This design was run with modified .lib files in place of the original ASAP7 PDK's. Gate delays, capacitances and power were changed (see the excerpt below), so these are not the results of the original ASAP7. The PDK's .lef, .gds and wire RC files are unchanged.

<file path="config.mk">
export PLATFORM = asap7
export DESIGN_NAME = sw_debounce_flat
export DESIGN_NICKNAME = d
export VERILOG_FILES = /design/src/rtl/sw_pkg.sv /design/src/rtl/sw_debounce_if.sv /design/src/rtl/sw_debounce_bit.sv /design/src/rtl/sw_debounce.sv /design/src/flat_wrapper.sv
export SDC_FILE = /design/constraint.sdc
export NUM_CORES = 1
export LEC_CHECK = 0
export BC_NLDM_LIB_FILES = /design/modified/asap7sc7p5t_AO_RVT_FF_nldm_211120.lib /design/modified/asap7sc7p5t_INVBUF_RVT_FF_nldm_220122.lib /design/modified/asap7sc7p5t_OA_RVT_FF_nldm_211120.lib /design/modified/asap7sc7p5t_SIMPLE_RVT_FF_nldm_211120.lib /design/modified/asap7sc7p5t_SEQ_RVT_FF_nldm_220123.lib
export BUFFER_PORTS_ARGS = -buffer_cell BUFx2_ASAP7_75t_R
export CORE_UTILIZATION = 52
export CORNER = BC
export CTS_CLUSTER_DIAMETER = 15
export DETAILED_ROUTE_END_ITERATION = 7
export PLACE_DENSITY = 0.78
export SYNTH_ARGS = -nofsm -noshare
export SYNTH_HDL_FRONTEND = slang
export SYNTH_HIERARCHICAL = 1
export SYNTH_MINIMUM_KEEP_SIZE = 0
export SYNTH_SLANG_ARGS = --single-unit
</file>
<file path="constraint.sdc">
# times in ps, capacitances in fF
create_clock -name clk_in -period 290 [get_ports clk_in]
set_input_delay 14.5 -clock clk_in [delete_from_list [all_inputs] [get_ports clk_in]]
set_output_delay 14.5 -clock clk_in [all_outputs]
set_load 5 [all_outputs]
</file>
<file path="src/rtl/sw_pkg.sv">
// ============================================================================
// Module      : sw_pkg
// Description : Shared types and constants for the switch debounce stage.
// Revision    : 1.0 - initial release
// ============================================================================
`default_nettype none

package sw_pkg;

   // Per-bit debounce FSM: idle on the accepted level, or timing a mismatch
   typedef enum logic [0:0] {
      DBS_STABLE  = 1'b0,
      DBS_PENDING = 1'b1
   } dbs_state_t;

   localparam int SW_WIDTH          = 4;
   localparam int SW_DB_CYCLES_5MHZ = 50000;  // 10 ms at 5 MHz
   localparam int DB_CNT_W          = $clog2(SW_DB_CYCLES_5MHZ);

endpackage : sw_pkg

`default_nettype wire

</file>
<file path="src/rtl/sw_debounce_if.sv">
// ============================================================================
// Module      : sw_debounce_if
// Description : Switch-pin input and conditioned-level outputs of the
//               debounce stage. The board/switch side is the master, the
//               debounce stage is the slave.
// Revision    : 1.0 - initial release
// ============================================================================
`default_nettype none

interface sw_debounce_if
   import sw_pkg::*;
#(
   parameter int WIDTH = SW_WIDTH
);

   logic [WIDTH-1:0] sw;
   logic [WIDTH-1:0] sw_db;
   logic [WIDTH-1:0] sw_rise;
   logic [WIDTH-1:0] sw_fall;
   logic             sw_changed;

   modport master (
      output sw,
      input  sw_db,
      input  sw_rise,
      input  sw_fall,
      input  sw_changed
   );

   modport slave (
      input  sw,
      output sw_db,
      output sw_rise,
      output sw_fall,
      output sw_changed
   );

endinterface : sw_debounce_if

`default_nettype wire

</file>
<file path="src/rtl/sw_debounce_bit.sv">
// ============================================================================
// Module      : sw_debounce_bit
// Description : One switch bit: two-flop synchronizer, STABLE/PENDING FSM
//               with stability counter, registered level and edge pulses.
//               The next-cycle pulse values are also exported so the top can
//               register its summary pulse on the same edge as the pulses.
// Revision    : 1.0 - initial release
// ============================================================================
`default_nettype none

module sw_debounce_bit
   import sw_pkg::*;
#(
   parameter int DEBOUNCE_CYCLES = SW_DB_CYCLES_5MHZ,
   parameter int CNT_W           = DB_CNT_W
) (
   input  wire logic clk_in,
   input  wire logic rst_n,
   input  wire logic i_sw,
   output logic      o_db,
   output logic      o_rise,
   output logic      o_fall,
   output logic      o_rise_nxt,
   output logic      o_fall_nxt
);

   // Count value at which a mismatch has persisted long enough to accept
   localparam logic [CNT_W-1:0] c_CNT_LAST = CNT_W'(DEBOUNCE_CYCLES - 1);
   localparam logic [CNT_W-1:0] c_CNT_ONE  = CNT_W'(1);

   logic             r_s1;
   logic             r_s2;
   dbs_state_t       r_state;
   logic [CNT_W-1:0] r_cnt;
   logic             r_db;
   logic             r_rise;
   logic             r_fall;

   dbs_state_t       w_state_nxt;
   logic [CNT_W-1:0] w_cnt_nxt;
   logic             w_db_nxt;
   logic             w_rise_nxt;
   logic             w_fall_nxt;

   // Synchronizer chain; only r_s2 is ever looked at by the FSM
   always_ff @(posedge clk_in or negedge rst_n) begin
      if (!rst_n) begin
         r_s1 <= 1'b0;
         r_s2 <= 1'b0;
      end else begin
         r_s1 <= i_sw;
         r_s2 <= r_s1;
      end
   end

   // State, counter, accepted level and edge pulses
   always_ff @(posedge clk_in or negedge rst_n) begin
      if (!rst_n) begin
         r_state <= DBS_STABLE;
         r_cnt   <= '0;
         r_db    <= 1'b0;
         r_rise  <= 1'b0;
         r_fall  <= 1'b0;
      end else begin
         r_state <= w_state_nxt;
         r_cnt   <= w_cnt_nxt;
         r_db    <= w_db_nxt;
         r_rise  <= w_rise_nxt;
         r_fall  <= w_fall_nxt;
      end
   end

   // Next-state: any return to the accepted level abandons the pending change;
   // the compare against c_CNT_LAST keeps the counter from ever wrapping
   always_comb begin
      w_state_nxt = r_state;
      w_cnt_nxt   = r_cnt;
      w_db_nxt    = r_db;
      w_rise_nxt  = 1'b0;
      w_fall_nxt  = 1'b0;
      case (r_state)
         DBS_STABLE: begin
            w_cnt_nxt = '0;
            if (r_s2 != r_db) begin
               w_state_nxt = DBS_PENDING;
               w_cnt_nxt   = c_CNT_ONE;
            end
         end
         DBS_PENDING: begin
            if (r_s2 == r_db) begin
               w_state_nxt = DBS_STABLE;
               w_cnt_nxt   = '0;
            end else if (r_cnt == c_CNT_LAST) begin
               w_state_nxt = DBS_STABLE;
               w_cnt_nxt   = '0;
               w_db_nxt    = r_s2;
               w_rise_nxt  = r_s2;
               w_fall_nxt  = ~r_s2;
            end else begin
               w_cnt_nxt = r_cnt + c_CNT_ONE;
            end
         end
         default: begin
            w_state_nxt = DBS_STABLE;
            w_cnt_nxt   = '0;
         end
      endcase
   end

   assign o_db       = r_db;
   assign o_rise     = r_rise;
   assign o_fall     = r_fall;
   assign o_rise_nxt = w_rise_nxt;
   assign o_fall_nxt = w_fall_nxt;

endmodule : sw_debounce_bit

`default_nettype wire

</file>
<file path="src/rtl/sw_debounce.sv">
// ============================================================================
// Module      : sw_debounce
// Description : Synchronizes and debounces WIDTH slide-switch inputs,
//               producing clean levels, per-bit rise/fall pulses and a
//               single any-change pulse, all registered.
// Revision    : 1.0 - initial release
// ============================================================================
`default_nettype none

module sw_debounce
   import sw_pkg::*;
#(
   parameter int WIDTH           = SW_WIDTH,
   parameter int DEBOUNCE_CYCLES = SW_DB_CYCLES_5MHZ,
   parameter int CNT_W           = DB_CNT_W
) (
   input  wire logic      clk_in,
   input  wire logic      rst_n,
   sw_debounce_if.slave   bus
);

   logic [WIDTH-1:0] w_sw;
   logic [WIDTH-1:0] w_db;
   logic [WIDTH-1:0] w_rise;
   logic [WIDTH-1:0] w_fall;
   logic [WIDTH-1:0] w_rise_nxt;
   logic [WIDTH-1:0] w_fall_nxt;
   logic             r_changed;

   assign w_sw = bus.sw;

   generate
      for (genvar gi = 0; gi < WIDTH; gi++) begin : g_bit
         sw_debounce_bit #(
            .DEBOUNCE_CYCLES (DEBOUNCE_CYCLES),
            .CNT_W           (CNT_W)
         ) u_bit (
            .clk_in     (clk_in),
            .rst_n      (rst_n),
            .i_sw       (w_sw[gi]),
            .o_db       (w_db[gi]),
            .o_rise     (w_rise[gi]),
            .o_fall     (w_fall[gi]),
            .o_rise_nxt (w_rise_nxt[gi]),
            .o_fall_nxt (w_fall_nxt[gi])
         );
      end
   endgenerate

   // Summary pulse built from next-cycle pulse values so it lines up with them
   always_ff @(posedge clk_in or negedge rst_n) begin
      if (!rst_n) begin
         r_changed <= 1'b0;
      end else begin
         r_changed <= |(w_rise_nxt | w_fall_nxt);
      end
   end

   assign bus.sw_db      = w_db;
   assign bus.sw_rise    = w_rise;
   assign bus.sw_fall    = w_fall;
   assign bus.sw_changed = r_changed;

endmodule : sw_debounce

`default_nettype wire
</file>
<file path="src/flat_wrapper.sv">
// flat-port wrapper written by rule: the top's interface ports become plain ports
module sw_debounce_flat import sw_pkg::*;
#(
   parameter int WIDTH           = SW_WIDTH,
   parameter int DEBOUNCE_CYCLES = SW_DB_CYCLES_5MHZ,
   parameter int CNT_W           = DB_CNT_W
)
  (clk_in, rst_n, bus_sw, bus_sw_db, bus_sw_rise, bus_sw_fall, bus_sw_changed);
  sw_debounce_if #(.WIDTH(WIDTH)) bus_i ();
  input  wire logic clk_in;
  input  wire logic rst_n;
  input wire logic [$bits(bus_i.sw)-1:0] bus_sw;
  output wire logic [$bits(bus_i.sw_db)-1:0] bus_sw_db;
  output wire logic [$bits(bus_i.sw_rise)-1:0] bus_sw_rise;
  output wire logic [$bits(bus_i.sw_fall)-1:0] bus_sw_fall;
  output wire logic [$bits(bus_i.sw_changed)-1:0] bus_sw_changed;
  assign bus_i.sw = bus_sw;
  assign bus_sw_db = bus_i.sw_db;
  assign bus_sw_rise = bus_i.sw_rise;
  assign bus_sw_fall = bus_i.sw_fall;
  assign bus_sw_changed = bus_i.sw_changed;
  sw_debounce #(.WIDTH(WIDTH), .DEBOUNCE_CYCLES(DEBOUNCE_CYCLES), .CNT_W(CNT_W)) u_core (.clk_in(clk_in), .rst_n(rst_n), .bus(bus_i));
endmodule
</file>
<file path="asap7_excerpts/config.mk">
# From asap7/config.mk (excerpt)
# The design's config.mk overrides what is set with ?=.
export DONT_USE_CELLS          = *x1p*_ASAP7* *xp*_ASAP7*
export DONT_USE_CELLS          += SDF* ICG*
export IO_PLACER_H             ?= M4
export IO_PLACER_V             ?= M5
export MIN_ROUTING_LAYER       ?= M2
export MIN_CLK_ROUTING_LAYER   ?= M4
export MAX_ROUTING_LAYER       ?= M7
</file>
<file path="asap7_excerpts/tech.lef">
# From asap7/lef/asap7_tech_1x_201209.lef (excerpt)
LAYER M2
  TYPE ROUTING ;
  DIRECTION HORIZONTAL ;
  WIDTH 0.018 ;
  PITCH 0.045 0.036 ;
END M2
LAYER M3
  TYPE ROUTING ;
  DIRECTION VERTICAL ;
  PITCH 0.036 ;
  WIDTH 0.018 ;
END M3
LAYER M4
  TYPE ROUTING ;
  DIRECTION HORIZONTAL ;
  PITCH 0.048 ;
  WIDTH 0.024 ;
END M4
LAYER M5
  TYPE ROUTING ;
  DIRECTION VERTICAL ;
  PITCH 0.048 ;
  WIDTH 0.024 ;
END M5
LAYER M6
  TYPE ROUTING ;
  DIRECTION HORIZONTAL ;
  PITCH 0.064 ;
  WIDTH 0.032 ;
END M6
LAYER M7
  TYPE ROUTING ;
  DIRECTION VERTICAL ;
  PITCH 0.064 ;
  WIDTH 0.032 ;
  TYPE ROUTING ;
  DIRECTION VERTICAL ;
END M7
# From asap7/lef/asap7sc7p5t_28_R_1x_220121a.lef (excerpt)
SITE asap7sc7p5t
  CLASS CORE ;
  SIZE 0.054 BY 0.270 ;
END asap7sc7p5t
</file>
<file path="asap7_excerpts/setRC.tcl">
# From asap7/setRC.tcl (excerpt)
# Resistance in kohm and capacitance in fF, per um of wire. Final timing uses extracted values instead.
set_layer_rc -layer M2 -resistance 4.62311E-02 -capacitance 1.84542E-01
set_layer_rc -layer M3 -resistance 3.63251E-02 -capacitance 1.53955E-01
set_layer_rc -layer M4 -resistance 2.03083E-02 -capacitance 1.89434E-01
set_layer_rc -layer M5 -resistance 1.93005E-02 -capacitance 1.71593E-01
set_layer_rc -layer M6 -resistance 1.18619E-02 -capacitance 1.76146E-01
set_layer_rc -layer M7 -resistance 1.25311E-02 -capacitance 1.47030E-01
set_wire_rc -signal -resistance 3.23151E-02 -capacitance 1.73323E-01
set_wire_rc -clock -resistance 5.13971E-02 -capacitance 1.44549E-01
</file>
<file path="asap7_excerpts/modified/cells.lib">
/* Modified .lib (not the original ASAP7 values) */
/* An excerpt, not the whole library; the values are the modified ones that the flow read. Cells:
   for some kinds of gate, the type with the most total area after synthesis (run 1). Some cells of
   the worst setup path after synthesis (run 1) are included. Some of that path's arcs have their
   delay table, with only the index points near the path's slews and loads. The other tables are
   samples, cut to their first index points. All files have the units and conditions of the first.
   Other cells, attributes and tables are omitted. */
/* /design/modified/asap7sc7p5t_AO_RVT_FF_nldm_211120.lib (modified) */
library (asap7sc7p5t_AO_RVT_FF_nldm_211120) {
  delay_model : table_lookup;
  capacitive_load_unit (1,ff);
  leakage_power_unit : "1pW";
  time_unit : "1ps";
  voltage_unit : "1V";
  input_threshold_pct_fall : 50;
  input_threshold_pct_rise : 50;
  nom_voltage : 0.77;
  output_threshold_pct_fall : 50;
  output_threshold_pct_rise : 50;
  slew_lower_threshold_pct_fall : 10;
  slew_lower_threshold_pct_rise : 10;
  slew_upper_threshold_pct_fall : 90;
  slew_upper_threshold_pct_rise : 90;
  lu_table_template (delay_template_7x7_x1) {
    variable_1 : input_net_transition;
    variable_2 : total_output_net_capacitance;
  }
  cell (AO21x1_ASAP7_75t_R) {
    area : 0.08748;
    leakage_power () {
      value : 75.4539;
    }
    pin (Y) {
      direction : output;
      function : "(A1 * A2) + (B)";
      timing () {
        related_pin : "A1";
        timing_sense : positive_unate;
        timing_type : combinational;
        cell_rise (delay_template_7x7_x1) {
          index_1 ("5, 10");
          index_2 ("0.72, 1.44, 2.88");
          values ( \
            "10.8288, 12.8265, 16.4047", \
            "11.5999, 13.6008, 17.1743" \
          );
        }
      }
    }
    pin (A1) {
      direction : input;
      capacitance : 0.496006;
    }
    pin (A2) {
      direction : input;
      capacitance : 0.507338;
    }
    pin (B) {
      direction : input;
      capacitance : 0.50757;
    }
  }
}
/* /design/modified/asap7sc7p5t_INVBUF_RVT_FF_nldm_220122.lib (modified) */
library (asap7sc7p5t_INVBUF_RVT_FF_nldm_211120) {
  lu_table_template (delay_template_7x7_x1) {
    variable_1 : input_net_transition;
    variable_2 : total_output_net_capacitance;
  }
  cell (BUFx3_ASAP7_75t_R) {
    area : 0.08748;
    leakage_power () {
      value : 125.246;
    }
    pin (Y) {
      direction : output;
      function : "A";
      timing () {
        related_pin : "A";
        timing_sense : positive_unate;
        timing_type : combinational;
        cell_fall (delay_template_7x7_x1) {
          index_1 ("5, 10, 20");
          index_2 ("2.88, 5.76, 11.52");
          values ( \
            "13.2343, 15.842, 20.4478", \
            "14.7848, 17.386, 21.9936", \
            "17.742, 20.3482, 24.9681" \
          );
        }
      }
    }
    pin (A) {
      direction : input;
      capacitance : 0.686578;
    }
  }
  cell (INVx1_ASAP7_75t_R) {
    area : 0.04374;
    leakage_power () {
      value : 31.6377;
    }
    pin (Y) {
      direction : output;
      function : "!A";
      timing () {
        related_pin : "A";
        timing_sense : negative_unate;
        timing_type : combinational;
        cell_rise (delay_template_7x7_x1) {
          index_1 ("5, 10");
          index_2 ("0.72, 1.44");
          values ( \
            "5.61139, 7.74504", \
            "7.20825, 9.56193" \
          );
        }
      }
    }
    pin (A) {
      direction : input;
      capacitance : 0.519624;
    }
  }
}
/* /design/modified/asap7sc7p5t_OA_RVT_FF_nldm_211120.lib (modified) */
library (asap7sc7p5t_OA_RVT_FF_nldm_211120) {
  lu_table_template (delay_template_7x7_x1) {
    variable_1 : input_net_transition;
    variable_2 : total_output_net_capacitance;
  }
  power_lut_template (power_template_7x7_x1) {
    variable_1 : input_transition_time;
    variable_2 : total_output_net_capacitance;
  }
  cell (OAI21x1_ASAP7_75t_R) {
    area : 0.11664;
    leakage_power () {
      value : 179.486;
    }
    pin (Y) {
      direction : output;
      function : "(!A1 * !A2) + (!B)";
      timing () {
        related_pin : "A1";
        timing_sense : negative_unate;
        timing_type : combinational;
        cell_rise (delay_template_7x7_x1) {
          index_1 ("5, 10, 20");
          index_2 ("0.72, 1.44");
          values ( \
            "5.64183, 7.05963", \
            "6.75584, 8.1514", \
            "8.61501, 10.3411" \
          );
        }
      }
      internal_power () {
        related_pin : "B";
        when : "(!A1 * A2)";
        rise_power (power_template_7x7_x1) {
          index_1 ("5, 10, 20");
          index_2 ("0.72, 1.44");
          values ( \
            "0.407981, 0.41587", \
            "0.39853, 0.40329", \
            "0.398643, 0.402255" \
          );
        }
      }
    }
    pin (A1) {
      direction : input;
      capacitance : 0.929407;
    }
    pin (A2) {
      direction : input;
      capacitance : 0.80919;
    }
    pin (B) {
      direction : input;
      capacitance : 1.03417;
    }
  }
}
/* /design/modified/asap7sc7p5t_SIMPLE_RVT_FF_nldm_211120.lib (modified) */
library (asap7sc7p5t_SIMPLE_RVT_FF_nldm_250407) {
  lu_table_template (delay_template_7x7) {
    variable_1 : input_net_transition;
    variable_2 : total_output_net_capacitance;
  }
  power_lut_template (power_template_7x7) {
    variable_1 : input_transition_time;
    variable_2 : total_output_net_capacitance;
  }
  cell (AND3x1_ASAP7_75t_R) {
    area : 0.08748;
    pin (Y) {
      direction : output;
      function : "(A * B * C)";
      timing () {
        related_pin : "C";
        timing_sense : positive_unate;
        timing_type : combinational;
        cell_rise (delay_template_7x7) {
          index_1 ("5, 10, 20");
          index_2 ("0.72, 1.44");
          values ( \
            "20.3899, 23.4899", \
            "21.1868, 24.2811", \
            "22.6131, 25.7178" \
          );
        }
      }
    }
    pin (A) {
      direction : input;
      capacitance : 0.56839;
    }
    pin (B) {
      direction : input;
      capacitance : 0.532829;
    }
    pin (C) {
      direction : input;
      capacitance : 0.561513;
    }
  }
  cell (AND3x2_ASAP7_75t_R) {
    area : 0.10206;
    cell_leakage_power : 97.4665;
    leakage_power () {
      value : 97.4665;
    }
    pin (Y) {
      direction : output;
      function : "(A * B * C)";
    }
    pin (A) {
      direction : input;
      capacitance : 0.56909;
    }
    pin (B) {
      direction : input;
      capacitance : 0.532731;
    }
    pin (C) {
      direction : input;
      capacitance : 0.561601;
    }
  }
  cell (NAND2x1_ASAP7_75t_R) {
    area : 0.08748;
    cell_leakage_power : 81.0553;
    leakage_power () {
      value : 81.0553;
    }
    pin (Y) {
      direction : output;
      function : "(!A) + (!B)";
      timing () {
        related_pin : "A";
        timing_sense : negative_unate;
        timing_type : combinational;
        cell_rise (delay_template_7x7) {
          index_1 ("5, 10");
          index_2 ("0.72, 1.44");
          values ( \
            "9.77122, 12.2941", \
            "11.8364, 14.3743" \
          );
        }
      }
      internal_power () {
        related_pin : "B";
        rise_power (power_template_7x7) {
          index_1 ("5, 10");
          index_2 ("0.72, 1.44");
          values ( \
            "0.191654, 0.20954", \
            "0.1748, 0.190318" \
          );
        }
      }
    }
    pin (A) {
      direction : input;
      capacitance : 0.949502;
    }
    pin (B) {
      direction : input;
      capacitance : 0.950884;
    }
  }
  cell (NOR2x1_ASAP7_75t_R) {
    area : 0.08748;
    cell_leakage_power : 72.4792;
    leakage_power () {
      value : 72.4792;
    }
    pin (Y) {
      direction : output;
      function : "(!A * !B)";
      timing () {
        related_pin : "A";
        timing_sense : negative_unate;
        timing_type : combinational;
        cell_rise (delay_template_7x7) {
          index_1 ("5, 10");
          index_2 ("0.72, 1.44");
          values ( \
            "7.68816, 9.82867", \
            "9.06912, 11.278" \
          );
        }
      }
    }
    pin (A) {
      direction : input;
      capacitance : 0.926024;
    }
    pin (B) {
      direction : input;
      capacitance : 0.938561;
    }
  }
  cell (OR3x1_ASAP7_75t_R) {
    area : 0.08748;
    cell_leakage_power : 85.9119;
    leakage_power () {
      value : 85.9119;
    }
    pin (Y) {
      direction : output;
      function : "(A) + (B) + (C)";
    }
    pin (A) {
      direction : input;
      capacitance : 0.47066;
    }
    pin (B) {
      direction : input;
      capacitance : 0.441495;
    }
    pin (C) {
      direction : input;
      capacitance : 0.465313;
    }
  }
  cell (OR5x1_ASAP7_75t_R) {
    area : 0.11664;
    pin (Y) {
      direction : output;
      function : "(A) + (B) + (C) + (D) + (E)";
      timing () {
        related_pin : "E";
        timing_sense : positive_unate;
        timing_type : combinational;
        cell_rise (delay_template_7x7) {
          index_1 ("5, 10");
          index_2 ("0.72, 1.44");
          values ( \
            "15.8717, 18.4462", \
            "17.6128, 20.176" \
          );
        }
      }
    }
    pin (A) {
      direction : input;
      capacitance : 0.408485;
    }
    pin (B) {
      direction : input;
      capacitance : 0.376184;
    }
    pin (C) {
      direction : input;
      capacitance : 0.374741;
    }
    pin (D) {
      direction : input;
      capacitance : 0.375034;
    }
    pin (E) {
      direction : input;
      capacitance : 0.404387;
    }
  }
  cell (TIEHIx1_ASAP7_75t_R) {
    area : 0.04374;
    cell_leakage_power : 1.08106;
    leakage_power () {
      value : 1.08106;
    }
    pin (H) {
      direction : output;
      function : "1";
    }
  }
  cell (XOR2x2_ASAP7_75t_R) {
    area : 0.16038;
    cell_leakage_power : 179.801;
    leakage_power () {
      value : 179.801;
    }
    pin (Y) {
      direction : output;
      function : "(A * !B) + (!A * B)";
      timing () {
        related_pin : "A";
        timing_sense : non_unate;
        timing_type : combinational;
        cell_rise (delay_template_7x7) {
          index_1 ("5, 10");
          index_2 ("1.44, 2.88, 5.76");
          values ( \
            "23.2362, 25.8367, 30.2636", \
            "24.7122, 27.3169, 31.7429" \
          );
        }
      }
    }
    pin (A) {
      direction : input;
      capacitance : 1.00578;
    }
    pin (B) {
      direction : input;
      capacitance : 1.09256;
    }
  }
}
/* /design/modified/asap7sc7p5t_SEQ_RVT_FF_nldm_220123.lib (modified) */
library (asap7sc7p5t_SEQ_RVT_FF_nldm_220123) {
  lu_table_template (delay_template_7x7) {
    variable_1 : input_net_transition;
    variable_2 : total_output_net_capacitance;
  }
  power_lut_template (passive_power_template_7x1) {
    variable_1 : input_transition_time;
  }
  cell (DFFASRHQNx1_ASAP7_75t_R) {
    area : 0.37908;
    leakage_power () {
      value : 245.966;
    }
    pin (QN) {
      direction : output;
      function : "IQN";
      timing () {
        related_pin : "CLK";
        timing_sense : non_unate;
        timing_type : rising_edge;
        cell_fall (delay_template_7x7) {
          index_1 ("5, 10");
          index_2 ("1.44, 2.88, 5.76");
          values ( \
            "42.8671, 49.562, 59.7733", \
            "44.4966, 51.1922, 61.4004" \
          );
        }
      }
    }
    pin (CLK) {
      direction : input;
      capacitance : 0.352206;
      internal_power () {
        when : "(!D * !RESETN * !SETN * !QN)";
        rise_power (passive_power_template_7x1) {
          index_1 ("5, 10");
          values ( \
            "0.28098, 0.276914" \
          );
        }
      }
    }
    pin (D) {
      direction : input;
      capacitance : 0.4364;
    }
    pin (RESETN) {
      direction : input;
      capacitance : 0.562036;
    }
    pin (SETN) {
      direction : input;
      capacitance : 0.815122;
    }
    ff (IQN,IQNN) {
      clear : "!SETN";
      clocked_on : "CLK";
      next_state : "!D";
      preset : "!RESETN";
    }
  }
}
</file>
Results with the modified .lib:
After elaboration in Yosys (flattened, before gate mapping):

Index checks and enable logic that the tools add are counted.

* flip-flop bits (word level): 89
* bits of input ports: 6
* output and inout port bits: 13
* logic and storage cells: 119

* $add $sub $neg: 4
* equality and inequality tests: 12
* mux-type cells: 56
* bitwise logic cells: 13
* reduce and logical (&&, ||, !) cells: 5

Operators with widths (number)
* 16-bit two-way mux: 8
* 16-bit case mux with 2 select lines: 4
* 16-bit by 1-bit adder with 16-bit output, second input constant: 4
* 16-bit == test, second input constant: 4
* 1-bit two-way mux: 40
* 1-bit inverter: 12
* 3-bit AND reduction: 4
* 1-bit case mux with 2 select lines: 4
* 1-bit == test: 4
* 1-bit inequality test: 4
* 4-bit OR: 1
* 4-bit OR reduction: 1

Depth between registers and ports, before layout:

Gate-level depths: netlist (run 1).

* depth after elaboration: 6
* depth in mapped cells: 8

Hierarchy:

The synthesis (run 1) kept the hierarchy.

By module, submodules not included
* sw_debounce_bit: instances 4, cells each 100, area each 15.965 µm², seq. area each 8.340 µm²
* sw_debounce: instances 1, cells each 6, area each 0.773 µm², seq. area each 0.379 µm²

Worst setup path after synthesis (run 1):

OpenSTA, ideal clock, no wires.

* path type: reg-to-reg
* from: reg u_core.g_bit[3].u_bit.r_cnt[0]
* to: reg u_core.r_changed (netlist: u_core/bus.sw_changed)
* library setup time: 15.3 ps
* arrival: 201.9 ps
* required time: 274.7 ps
* path slack: 72.7 ps
* cell stages (with the launch flop): 9
* path buffers: 2
* cell sequence: DFFASRHQNx1 > OR4x1 > BUFx3 > NOR2x1 > AND4x1 > AND3x1 > OR4x1 > OR5x1 > BUFx3

* word-level cells in the longest chain between the ends: 6
* elaborated cells on any way between the ends: 9

RTL lines
* start: declaration: line sw_debounce_bit.sv:34 `logic [CNT_W-1:0] r_cnt;`
* start signal: assignment: line sw_debounce_bit.sv:66 `r_cnt <= w_cnt_nxt;`
* 16-bit == test: line sw_debounce_bit.sv:93 `end else if (r_cnt == c_CNT_LAST) begin`
* 1-bit two-way mux: line sw_debounce_bit.sv:93
* 1-bit two-way mux: line sw_debounce_bit.sv:90 `if (r_s2 == r_db) begin`
* 1-bit two-way mux: line sw_debounce_bit.sv:81 `case (r_state)`
* via u_core.w_fall_nxt[3]: line sw_debounce.sv:27 `logic [WIDTH-1:0] w_fall_nxt;`
* 4-bit OR: line sw_debounce.sv:55 `r_changed <= |(w_rise_nxt | w_fall_nxt);`
* 4-bit OR reduction: line sw_debounce.sv:55
* end signal: assignment: line sw_debounce.sv:55
* end: declaration: line sw_debounce.sv:28 `logic r_changed;`

The timed path passes the listed nets, and every way through them passes these cells.
A chain may end at the register's enable or synchronous reset.

Worst setup path after layout (run 1):

* from: reg u_core.g_bit[0].u_bit.r_cnt[0]
* to: reg u_core.r_changed (netlist: u_core/bus.sw_changed)

* word-level cells in the longest chain between the ends: 6
* elaborated cells on any way between the ends: 9

RTL lines (line)
* start: declaration: sw_debounce_bit.sv:34
* start signal: assignment: sw_debounce_bit.sv:66
* 16-bit == test: sw_debounce_bit.sv:93
* 1-bit two-way mux: sw_debounce_bit.sv:93
* 1-bit two-way mux: sw_debounce_bit.sv:90
* 1-bit two-way mux: sw_debounce_bit.sv:81
* via u_core.w_fall_nxt[0]: sw_debounce.sv:27
* 4-bit OR: sw_debounce.sv:55
* 4-bit OR reduction: sw_debounce.sv:55

The timed path passes the listed nets, and every way through them passes these cells.

Cells and area after synthesis (run 1), for the excerpt's cell types:

Instances and area
* DFFASRHQNx1: number 89, area 33.738 µm²
* OAI21x1: number 28, area 3.266 µm²
* NAND2x1: number 32, area 2.799 µm²
* OR3x1: number 32, area 2.799 µm²
* AND3x2: number 24, area 2.449 µm²
* XOR2x2: number 12, area 1.925 µm²
* BUFx3: number 21, area 1.837 µm²
* AND3x1: number 20, area 1.750 µm²
* INVx1: number 29, area 1.268 µm²
* OR5x1: number 9, area 1.050 µm²
* NOR2x1: number 8, area 0.700 µm²
* AO21x1: number 4, area 0.350 µm²
* TIEHIx1: number 5, area 0.219 µm²
* types not in the excerpt (10): number 93, area 10.483 µm²
* all cells: number 406, area 64.633 µm²

Cell delays on the worst setup path before layout (run 1):

OpenSTA, ideal clock, no wires.

* path type: reg-to-reg
* clock arrival at the launching flip-flop: 0.0 ps

Arcs
* DFFASRHQNx1: timing arc CLK to QN, edge in and out rise to fall, input transition 0.0 ps, output load 3.71 fF, cell delay 50.9 ps
* OR4x1: timing arc D to Y, edge in and out fall to fall, input transition 32.6 ps, output load 0.69 fF, cell delay 31.8 ps
* BUFx3: timing arc A to Y, edge in and out fall to fall, input transition 10.9 ps, output load 4.21 fF, cell delay 16.3 ps
* NOR2x1: timing arc A to Y, edge in and out fall to rise, input transition 9.9 ps, output load 0.55 fF, cell delay 8.5 ps
* AND4x1: timing arc D to Y, edge in and out rise to rise, input transition 10.9 ps, output load 1.61 fF, cell delay 30.6 ps
* AND3x1: timing arc C to Y, edge in and out rise to rise, input transition 18.7 ps, output load 0.88 fF, cell delay 23.1 ps
* OR4x1: timing arc D to Y, edge in and out rise to rise, input transition 12.8 ps, output load 0.39 fF, cell delay 13.6 ps
* OR5x1: timing arc E to Y, edge in and out rise to rise, input transition 5.9 ps, output load 0.69 fF, cell delay 16.1 ps
* BUFx3: timing arc A to Y, edge in and out rise to rise, input transition 8.8 ps, output load 0.44 fF, cell delay 11.1 ps

* arrival: 201.9 ps
* required time: 274.7 ps
* path slack: 72.7 ps

Results with the modified .lib:
==> results of run 1 <==
[critical path, cell delays in order, from the launching register on]
cell         delay (ps)
DFFASRHQNx1          58
OR4x1                47
NOR2x1               12
AND4x1               32
AND3x1               25
OR4x1                14
OR5x1                16
[cell usage in the layout, fill, tap and decap left out, types with 3 or more instances in the layout]
cell type and count:
DFFASRHQNx1 89, TIEHIx1 89, BUFx2 34, OR3x1 32, NAND2x1 32, INVx1 30, OAI21x1 28, AND3x2 24
OR4x1 21, OA211x2 20, AND3x1 20, OR2x2 12, XOR2x2 12, AND2x4 12, BUFx4 9, OR5x1 9
OA21x2 8, NOR2x1 8, XNOR2x2 4, AO21x1 4, AND5x1 4, AND4x1 4, INVx3 3
[through the flow]
step	cells	area, sq um	hold slack, ps
2_1_floorplan	490	68.3	-3.42
3_3_place_gp	559	69.2	14.3
3_5_place_dp	559	69.2	14.3
4_1_cts	591	71.9	9.94
5_1_grt	591	71.9	8.48
6_report	591	71.9	2.30
[kinds of logic (layout without fill, tap and decap cells)]
logic type / after synthesis / after routing / share of synthesized area
compound gates: 60 / 60 / 0.105
buf+inv: 58 / 79 / 0.0616
flops: 89 / 89 / 0.522
simple gates: 178 / 178 / 0.269
xor+xnor: 16 / 16 / 0.0397
other cells: 5 / 89 / 0.00338
[report_power, final]
group / internal (uW) / leakage, uW / switching (uW)
Combinational: 17.1 / 0.0259 / 30.8
Sequential: 238 / 0.0118 / 10.2
Clock: 91.3 / 0.00106 / 124
Total: 346 / 0.0388 / 165
[Yosys cell counts (9+ instances only)]
cell / instances
OR2x2: 12
AND3x1: 20
INVx1: 29
OR5x1: 9
OA211x2: 20
AND2x4: 12
BUFx3: 21
XOR2x2: 12
AND3x2: 24
DFFASRHQNx1: 89
NAND2x1: 32
OAI21x1: 28
OR4x1: 21
OR3x1: 32
[path summary, 6_finish.rpt]
| check | start | to | slack, ps | depth (start not counted) |
|---|---|---|---|---|
| max in group asynchronous | rst_n | u_core/g_bit[1].u_bit/r_cnt[14] | 235 | 1 |
| worst min register to register | u_core/g_bit[1].u_bit/r_s1 | u_core/g_bit[1].u_bit/r_s2 | 32 | 1 |
| worst max-delay path | u_core/g_bit[0].u_bit/r_cnt[0] | u_core/bus.sw_changed | 71 | 6 |
| worst min-delay path | rst_n | u_core/g_bit[0].u_bit/r_cnt[14] | 2 | 1 |
| min in group clk_in | bus_sw[0] | u_core/g_bit[0].u_bit/r_s1 | 11 | 5 |
| worst max register to register | u_core/g_bit[0].u_bit/r_cnt[0] | u_core/bus.sw_changed | 71 | 6 |
[layer usage]
metal	GRT usage	routed length (microns)
M2	0.167	389
M3	0.156	547
M4	0.0156	54
M5	0.0247	21
M6	0	0
M7	0	0
[registers in the layout, summed over array words and instances (netlist names)]
name and flops:
u_core/bus.sw_changed 1, u_core/g_bit.u_bit/r_state 4, u_core/g_bit.u_bit/o_fall 4, u_core/g_bit.u_bit/o_db 4
u_core/g_bit.u_bit/r_s2 4, u_core/g_bit.u_bit/r_cnt 64, u_core/g_bit.u_bit/o_rise 4, u_core/g_bit.u_bit/r_s1 4
[what timing repair did]
item / 4_1_cts / 5_1_grt
hold buffers: 16 / 0
endpoints found under the hold margin: 4 / 0
resized for setup: 0 / 0
[layout make-up]
class                           count  area [sq um]  share of cell area
Inverter                           29          1.27              0.0176
Sequential cell                    89          33.7               0.469
Tie cell                           89          3.89              0.0541
Tap cell                           80          2.33              0.0324
Timing Repair Buffer               34          2.48              0.0345
Clock inverter                      5         0.350             0.00487
Clock buffer                       11          1.15              0.0160
Multi-Input combinational cell    254          26.7               0.371
==> key figures, run 1 <==
Floorplanning
  – Die Ht: 13.1 microns
  – Ports: 19
  – # rows: 40
  – Area of the core: 120 sq um
  – Area of the die: 173 sq um
  – Die Wd: 13.1 microns
  – Initial Util: 0.541

Clocking
  – CTS tree: built
  – Reg clk slew, reported paths: 16 ps
  – # Post-CTS Setup Buffers: 0
  – Clock tree root driver cell: BUFx4
  – CTS Buffer Depth: 2
  – CTS Sinks: 89
  – Skew-Pair Late Insertion Delay: 44 ps
  – Max H-tree Level: 3
  – CTS buffer count: 9

Critical path
  – Crit. End Element: flip-flop
  – Critical path class: flip-flop to flip-flop
  – CP required: 320 ps
  – Startpoint Class: flip-flop
  – Critical Path AT: 249 ps
  – Worst-path maximum fanout: 7

Logic synthesis
  – Cell area after synthesis: 64.6 sq um
  – Post-synth top area cell: DFFASRHQNx1
  – Unique cell type count in the Yosys netlist: 23
  – Top cell type's share of synthesized area: 0.522
  – Syn avg cell area: 0.159 sq um
  – FF+latch count, synth: 89
  – Fraction of registers with async set/reset: 1.00
  – Sequential fraction of the synthesis area: 0.522
  – Warnings, synthesis: 37
  – Post-synthesis cell count: 406
  – Synth area leaders: DFFASRHQNx1 52%, OAI21x1 5.1%, NAND2x1 4.3%
  – Post-synth top flop: DFFASRHQNx1

Finish
  – Final #Nets: 512
  – Layout Utilization: 0.601
  – Antenna Cells: 0
  – Area Growth Syn to Fin: 11.3%
  – Fillers: 606
  – Share of layout cells above drive strength 1: 0.276

GRT
  – Total Routing Usage GR: 0.0745
  – Grt total ovfl: 0
  – Largest net degree at the start of global routing: 90
  – Vias in the first global route: 3,838
  – First-pass GRT wire length: 1.75 mm

STA
  – Max Freq: 4570 MHz
  – TNS Setup: 0 ps
  – Worst-Margin Slew: 219 ps
  – Slew Limit Fails: 0
  – Final WS setup: 71.1 ps
  – # setup viols final: 0
  – Final hold violations: 0
  – RSZ-0062 raised after global routing: no
  – Relative slew slack: 0.314
  – Period minus WS final: 219 ps
  – Clock Skews: 2.67 ps
  – Fin crit share: 0.755

Power and ir drop
  – Power consumption: 512 uW
  – Leak Pwr: 0.0388 uW
  – Pwr dens: 7110 nW/um^2
  – Worst vdd ir: 3.22 mV

Route
  – Drt via density: 6.92
  – Post-detailed-route wirelength per cell: 1.71 microns
  – Drt first pass iters: 3
  – Detailed Route Iter0 Violations: 149
  – Via count of the routed design: 4,090
  – ANT nets after route: 0
  – Final wirelength: 1.01 mm
  – Residual DRC: 0

Run
  – Max Cap Viol: 0

Hold path
  – Hold Path Class: input port to async pin

Status
  – Run status: finished clean

Place
  – Gpl congestion: 0.495
  – Setup WS pre-CTS: 74.8 ps
  – Dpl hpwl: 710 microns
  – Port bufs: 18
Note: power is estimated with default switching activity, not from simulation.
==> run 2: changes to the inputs <==
- clock period: 290 -> 215 ps (I/O delays scaled with it)
Results with the modified .lib:
==> run 2 against run 1 <==
  * The flow now finishes with violations (hold timing)
  * Setup slack worse by 57 ps
  * Clock-buffer cell count is 1 lower
  * Cell area grew 4.0%
  * Total power grew 38%
  * Critical path depth unchanged
  * Final cell count grew 5.4%
  * Wire length is 1.9% higher
  * Highest routed layer unchanged
==> key figures, run 2 (synthesized netlist as in run 1, its figures left out) <==
Status
  – Run status: complete, but fails checks (was finished clean)
  – Failing checks: hold timing

Finish
  – Most frequent cells in the layout: 89 x DFFASRHQNx1, 89 x TIEHIx1, 35 x BUFx2, 32 x OR3x1, 32 x NAND2x1 (was 89 x DFFASRHQNx1, 89 x TIEHIx1, 34 x BUFx2, 32 x OR3x1, 32 x NAND2x1)
  – Reg with most FFs: u_core/g_bit.u_bit/r_cnt (unchanged)
  – Antenna Cells: 0 (unchanged)
  – Final Cell Area: 74.8 sq um (was 71.9 sq um)
  – Final std cells w/o fill: 623 (was 591)
  – Area Growth Syn to Fin: 15.7% (was 11.3%)
  – Fillers: 599 (was 606)
  – Largest register FFs: 64 (unchanged)
  – Final #Nets: 544 (was 512)
  – Share of layout cells above drive strength 1: 0.320 (was 0.276)

STA
  – Worst hold slack: -1.62 ps (was 2.30 ps)
  – Fin crit share: 0.935 (was 0.755)
  – Clock Skews: 3.08 ps (was 2.67 ps)
  – TNS Setup: 0 ps (unchanged)
  – Relative slew slack: 0.491 (was 0.314)
  – # setup viols final: 0 (unchanged)
  – Period minus WS final: 201 ps (was 219 ps)
  – Worst-Margin Slew: 163 ps (was 219 ps)
  – Final hold violations: 1 (was 0)
  – Slew Limit Fails: 0 (unchanged)
  – Max Freq: 4980 MHz (was 4570 MHz)
  – RSZ-0062 raised after global routing: no (unchanged)
  – Final WS setup: 14.0 ps (was 71.1 ps)

Route
  – Drt first pass iters: 4 (was 3)
  – Residual DRC: 0 (unchanged)
  – Detailed Route Iter0 Violations: 100 (was 149)
  – M2 Wirelength: 375 microns (was 389 microns)
  – Final wirelength: 1.03 mm (was 1.01 mm)
  – WL M4: 78 microns (was 54 microns)
  – ANT nets after route: 0 (unchanged)
  – Post-detailed-route wirelength per cell: 1.65 microns (was 1.71 microns)
  – Via count of the routed design: 4,172 (was 4,090)
  – Routed length on M3: 558 microns (was 547 microns)
  – Drt via density: 6.70 (was 6.92)

Clocking
  – # Post-CTS Setup Buffers: 0 (unchanged)
  – Max H-tree Level: 3 (unchanged)
  – CTS Buffer Depth: 2 (unchanged)
  – CTS Sinks: 89 (unchanged)
  – CTS buffer count: 9 (unchanged)
  – Reg clk slew, reported paths: 17 ps (was 16 ps)
  – CTS tree: built (unchanged)
  – Clock tree root driver cell: BUFx4 (unchanged)
  – Skew-Pair Late Insertion Delay: 45 ps (was 44 ps)

GRT
  – Total Routing Usage GR: 0.0751 (was 0.0745)
  – Vias in the first global route: 3,891 (was 3,838)
  – Largest net degree at the start of global routing: 90 (unchanged)
  – First-pass GRT wire length: 1.75 mm (about the same)
  – Grt total ovfl: 0 (unchanged)

Floorplanning
  – Die Wd: 13.1 microns (unchanged)
  – Initial Util: 0.541 (unchanged)
  – # rows: 40 (unchanged)
  – Area of the die: 173 sq um (unchanged)
  – Ports: 19 (unchanged)
  – Die Ht: 13.1 microns (unchanged)
  – Area of the core: 120 sq um (unchanged)

Power and ir drop
  – Pwr dens: 9470 nW/um^2 (was 7110 nW/um^2)
  – Worst vdd ir: 4.40 mV (was 3.22 mV)
  – Sw Ratio: 0.339 (was 0.323)
  – Int Pwr: 467 uW (was 346 uW)
  – Sw Pwr: 240 uW (was 165 uW)
  – Gate power share: 0.110 (was 0.094)
  – Seq pwr share: 0.464 (was 0.484)
  – Clock power frac: 0.426 (was 0.422)
  – Leak Pwr: 0.0431 uW (was 0.0388 uW)

Place
  – Gpl congestion: 0.507 (was 0.495)
  – Setup WS pre-CTS: 17.1 ps (was 74.8 ps)
  – Placed insts: 590 (was 559)
  – Dpl hpwl: 732 microns (was 710 microns)
  – DP Area: 72.0 sq um (was 69.2 sq um)
  – Port bufs: 18 (unchanged)

Critical path
  – Worst-path maximum fanout: 4 (was 7)
  – RR Endpoint: u_core/bus.sw_changed (unchanged)
  – Critical path class: flip-flop to flip-flop (unchanged)
  – FF-to-FF path depth: 6 (unchanged)
  – Worst Setup EP: u_core/bus.sw_changed (unchanged)
  – Startpoint Class: flip-flop (unchanged)
  – Critical Path AT: 232 ps (was 249 ps)
  – Crit. End Element: flip-flop (unchanged)
  – Reg-to-reg slack, setup: 14 ps (was 71 ps)
  – CP required: 246 ps (was 320 ps)
  – CP Launch Point: u_core/g_bit[0].u_bit/r_cnt[2] (was u_core/g_bit[0].u_bit/r_cnt[0])
  – R2r startpoint: u_core/g_bit[0].u_bit/r_cnt[2] (was u_core/g_bit[0].u_bit/r_cnt[0])

Run
  – Max Cap Viol: 0 (unchanged)

Hold path
  – Hold Path Class: input port to async pin (unchanged)
run 2: per-layer routing:
layer | track usage | vias up | share of wire
M3 | 0.161 | 219 | 0.54
M5 | 0.0210 | 0 | 0.018
M2 | 0.168 | 2355 | 0.36
M6 | 0 | 0 | 0
M4 | 0.0149 | 20 | 0.076
M1 | - | 1578 | -
M7 | 0 | - | 0
run 2: metrics by stage:
step | power (uW) | utilization
after CTS | 711 | 0.625
final | 708 | 0.625
after global placement | 407 | 0.602
after floorplan | 391 | -
after detailed placement | 408 | 0.602
after global routing | 735 | 0.625
run 2: power by group through the flow:
stage | registers (uW) | logic, uW | clock network [uW]
final | 329 | 78.1 | 301
after global routing | 329 | 83.4 | 322
after CTS | 329 | 77.0 | 306
after detailed placement | 337 | 70.7 | 0
after global placement | 337 | 69.6 | 0
after floorplan | 340 | 50.6 | 0
run 2: how the worst min path moves through the flow:
stage              start                         endpoint  slack, ps
2_1_floorplan      rst_n            u_core/bus.sw_changed         -7
3_3_place_gp   bus_sw[1]       u_core/g_bit[1].u_bit/r_s1         10
3_5_place_dp   bus_sw[2]       u_core/g_bit[2].u_bit/r_s1         11
4_1_cts        bus_sw[3]       u_core/g_bit[3].u_bit/r_s1          5
5_1_grt        bus_sw[2]       u_core/g_bit[2].u_bit/r_s1          5
6_report           rst_n  u_core/g_bit[0].u_bit/r_cnt[10]         -2
run 2: area by class of cell:
| type | count | area, sq um | area share |
|---|---|---|---|
| clock buffer | 10 | 1.04 | 0.0138 |
| tap | 80 | 2.33 | 0.0312 |
| tie | 89 | 3.89 | 0.0521 |
| multi-input combinational | 254 | 26.7 | 0.357 |
| clock inverter | 6 | 0.554 | 0.00741 |
| timing repair buffer | 66 | 5.26 | 0.0704 |
| sequential | 89 | 33.7 | 0.451 |
| inverter | 29 | 1.27 | 0.0170 |
run 2: timing repair:
| action | CTS | global route |
|---|---|---|
| endpoints found under the hold margin | 14 | 0 |
| gates resized for setup | 0 | 0 |
| hold buffers | 17 | 0 |
run 2: critical path: stages, from the launching register on:
cell and delay [ps]:
DFFASRHQNx1 52, OR4x1 35, NOR2x1 10, AND4x1 31
AND3x1 25, OR4x1 16, OR5x1 17
==> run 3: changes to the inputs <==
- PLACE_DENSITY: 0.78 -> default
- PLACE_DENSITY_LB_ADDON: default -> 0.15
Results with the modified .lib:
==> run 3 against run 2 <==
  * The run now ends clean
  * Clock power grew 1%
  * Via count shrank 1.9%
  * Utilization grew 0.085 points
  * Final cell count grew 0.16%
  * Die area is the same
  * First-iteration DRC count grew 4.0%
  * Sequential power is essentially flat
  * Flip-flop and latch count is the same
==> key figures, run 3 (synthesized netlist as in run 1, its figures left out) <==
Critical path
  – Worst-path maximum fanout: 7 (was 4)
  – Critical path class: flip-flop to flip-flop (unchanged)
  – Startpoint Class: flip-flop (unchanged)
  – Crit. End Element: flip-flop (unchanged)
  – CP required: 245 ps (was 246 ps)
  – Critical Path AT: 233 ps (was 232 ps)

Route
  – Final wirelength: 1.02 mm (was 1.03 mm)
  – Residual DRC: 0 (unchanged)
  – Post-detailed-route wirelength per cell: 1.63 microns (was 1.65 microns)
  – Detailed Route Iter0 Violations: 104 (was 100)
  – ANT nets after route: 0 (unchanged)
  – Drt via density: 6.56 (was 6.70)
  – Drt first pass iters: 3 (was 4)
  – Via count of the routed design: 4,092 (was 4,172)

GRT
  – Largest net degree at the start of global routing: 46 (was 90)
  – Vias in the first global route: 3,921 (was 3,891)
  – Total Routing Usage GR: 0.0744 (was 0.0751)
  – Grt total ovfl: 0 (unchanged)
  – First-pass GRT wire length: 1.74 mm (was 1.75 mm)

STA
  – Slew Limit Fails: 0 (unchanged)
  – Final hold violations: 0 (was 1)
  – Period minus WS final: 203 ps (was 201 ps)
  – # setup viols final: 0 (unchanged)
  – RSZ-0062 raised after global routing: no (unchanged)
  – Max Freq: 4940 MHz (was 4980 MHz)
  – Fin crit share: 0.942 (was 0.935)
  – Clock Skews: 3.69 ps (was 3.08 ps)
  – Worst-Margin Slew: 113 ps (was 163 ps)
  – TNS Setup: 0 ps (unchanged)
  – Relative slew slack: 0.646 (was 0.491)

Power and ir drop
  – Pwr dens: 9520 nW/um^2 (was 9470 nW/um^2)
  – Int Pwr: 478 uW (was 467 uW)
  – Sw Ratio: 0.328 (was 0.339)
  – Leak Pwr: 0.0430 uW (was 0.0431 uW)
  – Gate power share: 0.110 (about the same)
  – Worst vdd ir: 5.78 mV (was 4.40 mV)
  – Clock power frac: 0.429 (was 0.426)
  – Power consumption: 713 uW (was 708 uW)
  – Seq pwr share: 0.462 (was 0.464)
  – Sw Pwr: 234 uW (was 240 uW)

Floorplanning
  – Initial Util: 0.541 (unchanged)
  – Die Ht: 13.1 microns (unchanged)
  – Area of the core: 120 sq um (unchanged)
  – Area of the die: 173 sq um (unchanged)
  – Die Wd: 13.1 microns (unchanged)
  – Ports: 19 (unchanged)
  – # rows: 40 (unchanged)

Finish
  – Final #Nets: 545 (was 544)
  – Largest register FFs: 64 (unchanged)
  – Share of layout cells above drive strength 1: 0.322 (was 0.320)
  – Most frequent cells in the layout: 89 x DFFASRHQNx1, 89 x TIEHIx1, 38 x BUFx2, 32 x OR3x1, 32 x NAND2x1 (was 89 x DFFASRHQNx1, 89 x TIEHIx1, 35 x BUFx2, 32 x OR3x1, 32 x NAND2x1)
  – Reg with most FFs: u_core/g_bit.u_bit/r_cnt (unchanged)
  – Area Growth Syn to Fin: 15.9% (was 15.7%)
  – Antenna Cells: 0 (unchanged)

Run
  – Max Cap Viol: 0 (unchanged)

Hold path
  – Hold Path Class: input port to flip-flop (was input port to async pin)

Clocking
  – Skew-Pair Late Insertion Delay: 45 ps (about the same)
  – CTS buffer count: 9 (unchanged)
  – CTS Sinks: 89 (unchanged)
  – Max H-tree Level: 3 (unchanged)
  – Clock tree root driver cell: BUFx4 (unchanged)
  – CTS Buffer Depth: 2 (unchanged)
  – Reg clk slew, reported paths: 17 ps (about the same)
  – CTS tree: built (unchanged)
  – PostCTS Resize Cnt: 0 (unchanged)

Place
  – Gpl congestion: 0.497 (was 0.507)
  – Dpl hpwl: 712 microns (was 732 microns)
  – Port bufs: 18 (unchanged)

Status
  – Run status: finished clean (was complete, but fails checks)
run 3: changes by cell type in the layout (fill, tap and decap cells not counted), sizes merged:
cell,previous run,this run
BUF,76,78
INV,35,34
run 3: power groups by stage:
stage / Clock [uW] / Sequential, uW / Combinational (uW)
6_report: 305 / 329 / 78.0
5_1_grt: 327 / 330 / 83.9
4_1_cts: 310 / 329 / 77.7
3_5_place_dp: 0 / 338 / 70.2
3_3_place_gp: 0 / 337 / 69.7
2_1_floorplan: 0 / 340 / 50.6
run 3: worst max-delay path, cell delays in order, from the launching register on:
cell and delay, ps:
DFFASRHQNx1 55, OR4x1 47, NOR2x1 12, AND4x1 32
AND3x1 24, OR5x1 17
run 3: timing repair:
item                      4_1_cts  5_1_grt
hold endpoints to repair       48        0
hold buffers                   20        0
setup buffers                   0        0
run 3: final timing paths:
| path | start | end | cells past startpoint | slack [ps] |
|---|---|---|---|---|
| setup / recovery | u_core/g_bit[2].u_bit/r_cnt[1] | u_core/bus.sw_changed | 5 | 12 |
| hold / removal | bus_sw[0] | u_core/g_bit[0].u_bit/r_s1 | 5 | 7 |
| setup reg to reg | u_core/g_bit[2].u_bit/r_cnt[1] | u_core/bus.sw_changed | 5 | 12 |
| hold reg to reg | u_core/g_bit[1].u_bit/r_s1 | u_core/g_bit[1].u_bit/r_s2 | 1 | 31 |
| max in group asynchronous | rst_n | u_core/g_bit[1].u_bit/r_cnt[13] | 5 | 158 |
| min in group asynchronous | rst_n | u_core/g_bit[2].u_bit/r_cnt[5] | 5 | 11 |
run 3: area by class of cell:
type	instances	area, sq um
tie	89	3.89
inverter	29	1.27
clock inverter	5	0.437
multi-input combinational	254	26.7
sequential	89	33.7
tap	80	2.33
fill	637	44.7
timing repair buffer	67	5.37
clock buffer	11	1.15
run 3: metrics by stage:
step                      cell area, sq um  instances   util  hold WS, ps  setup slack, ps
final                                 74.9        624  0.626         6.97             12.4
after floorplan                       68.3        490      -        -7.17            0.484
after global placement                71.8        588  0.601         10.5             19.5
after global routing                  74.9        624  0.626         5.34             4.92
after CTS                             74.9        624  0.626         4.90             11.6
after detailed placement              71.8        588  0.601         10.6             14.9
run 3: per-layer routing:
metal  up-vias  track usage  routed length (microns)
M5           0       0.0263                       22
M3         160        0.152                      529
M6           0            0                        0
M1        1580            -                        -
M4          19       0.0176                       56
M7           -            0                        0
M2        2333        0.169                      408
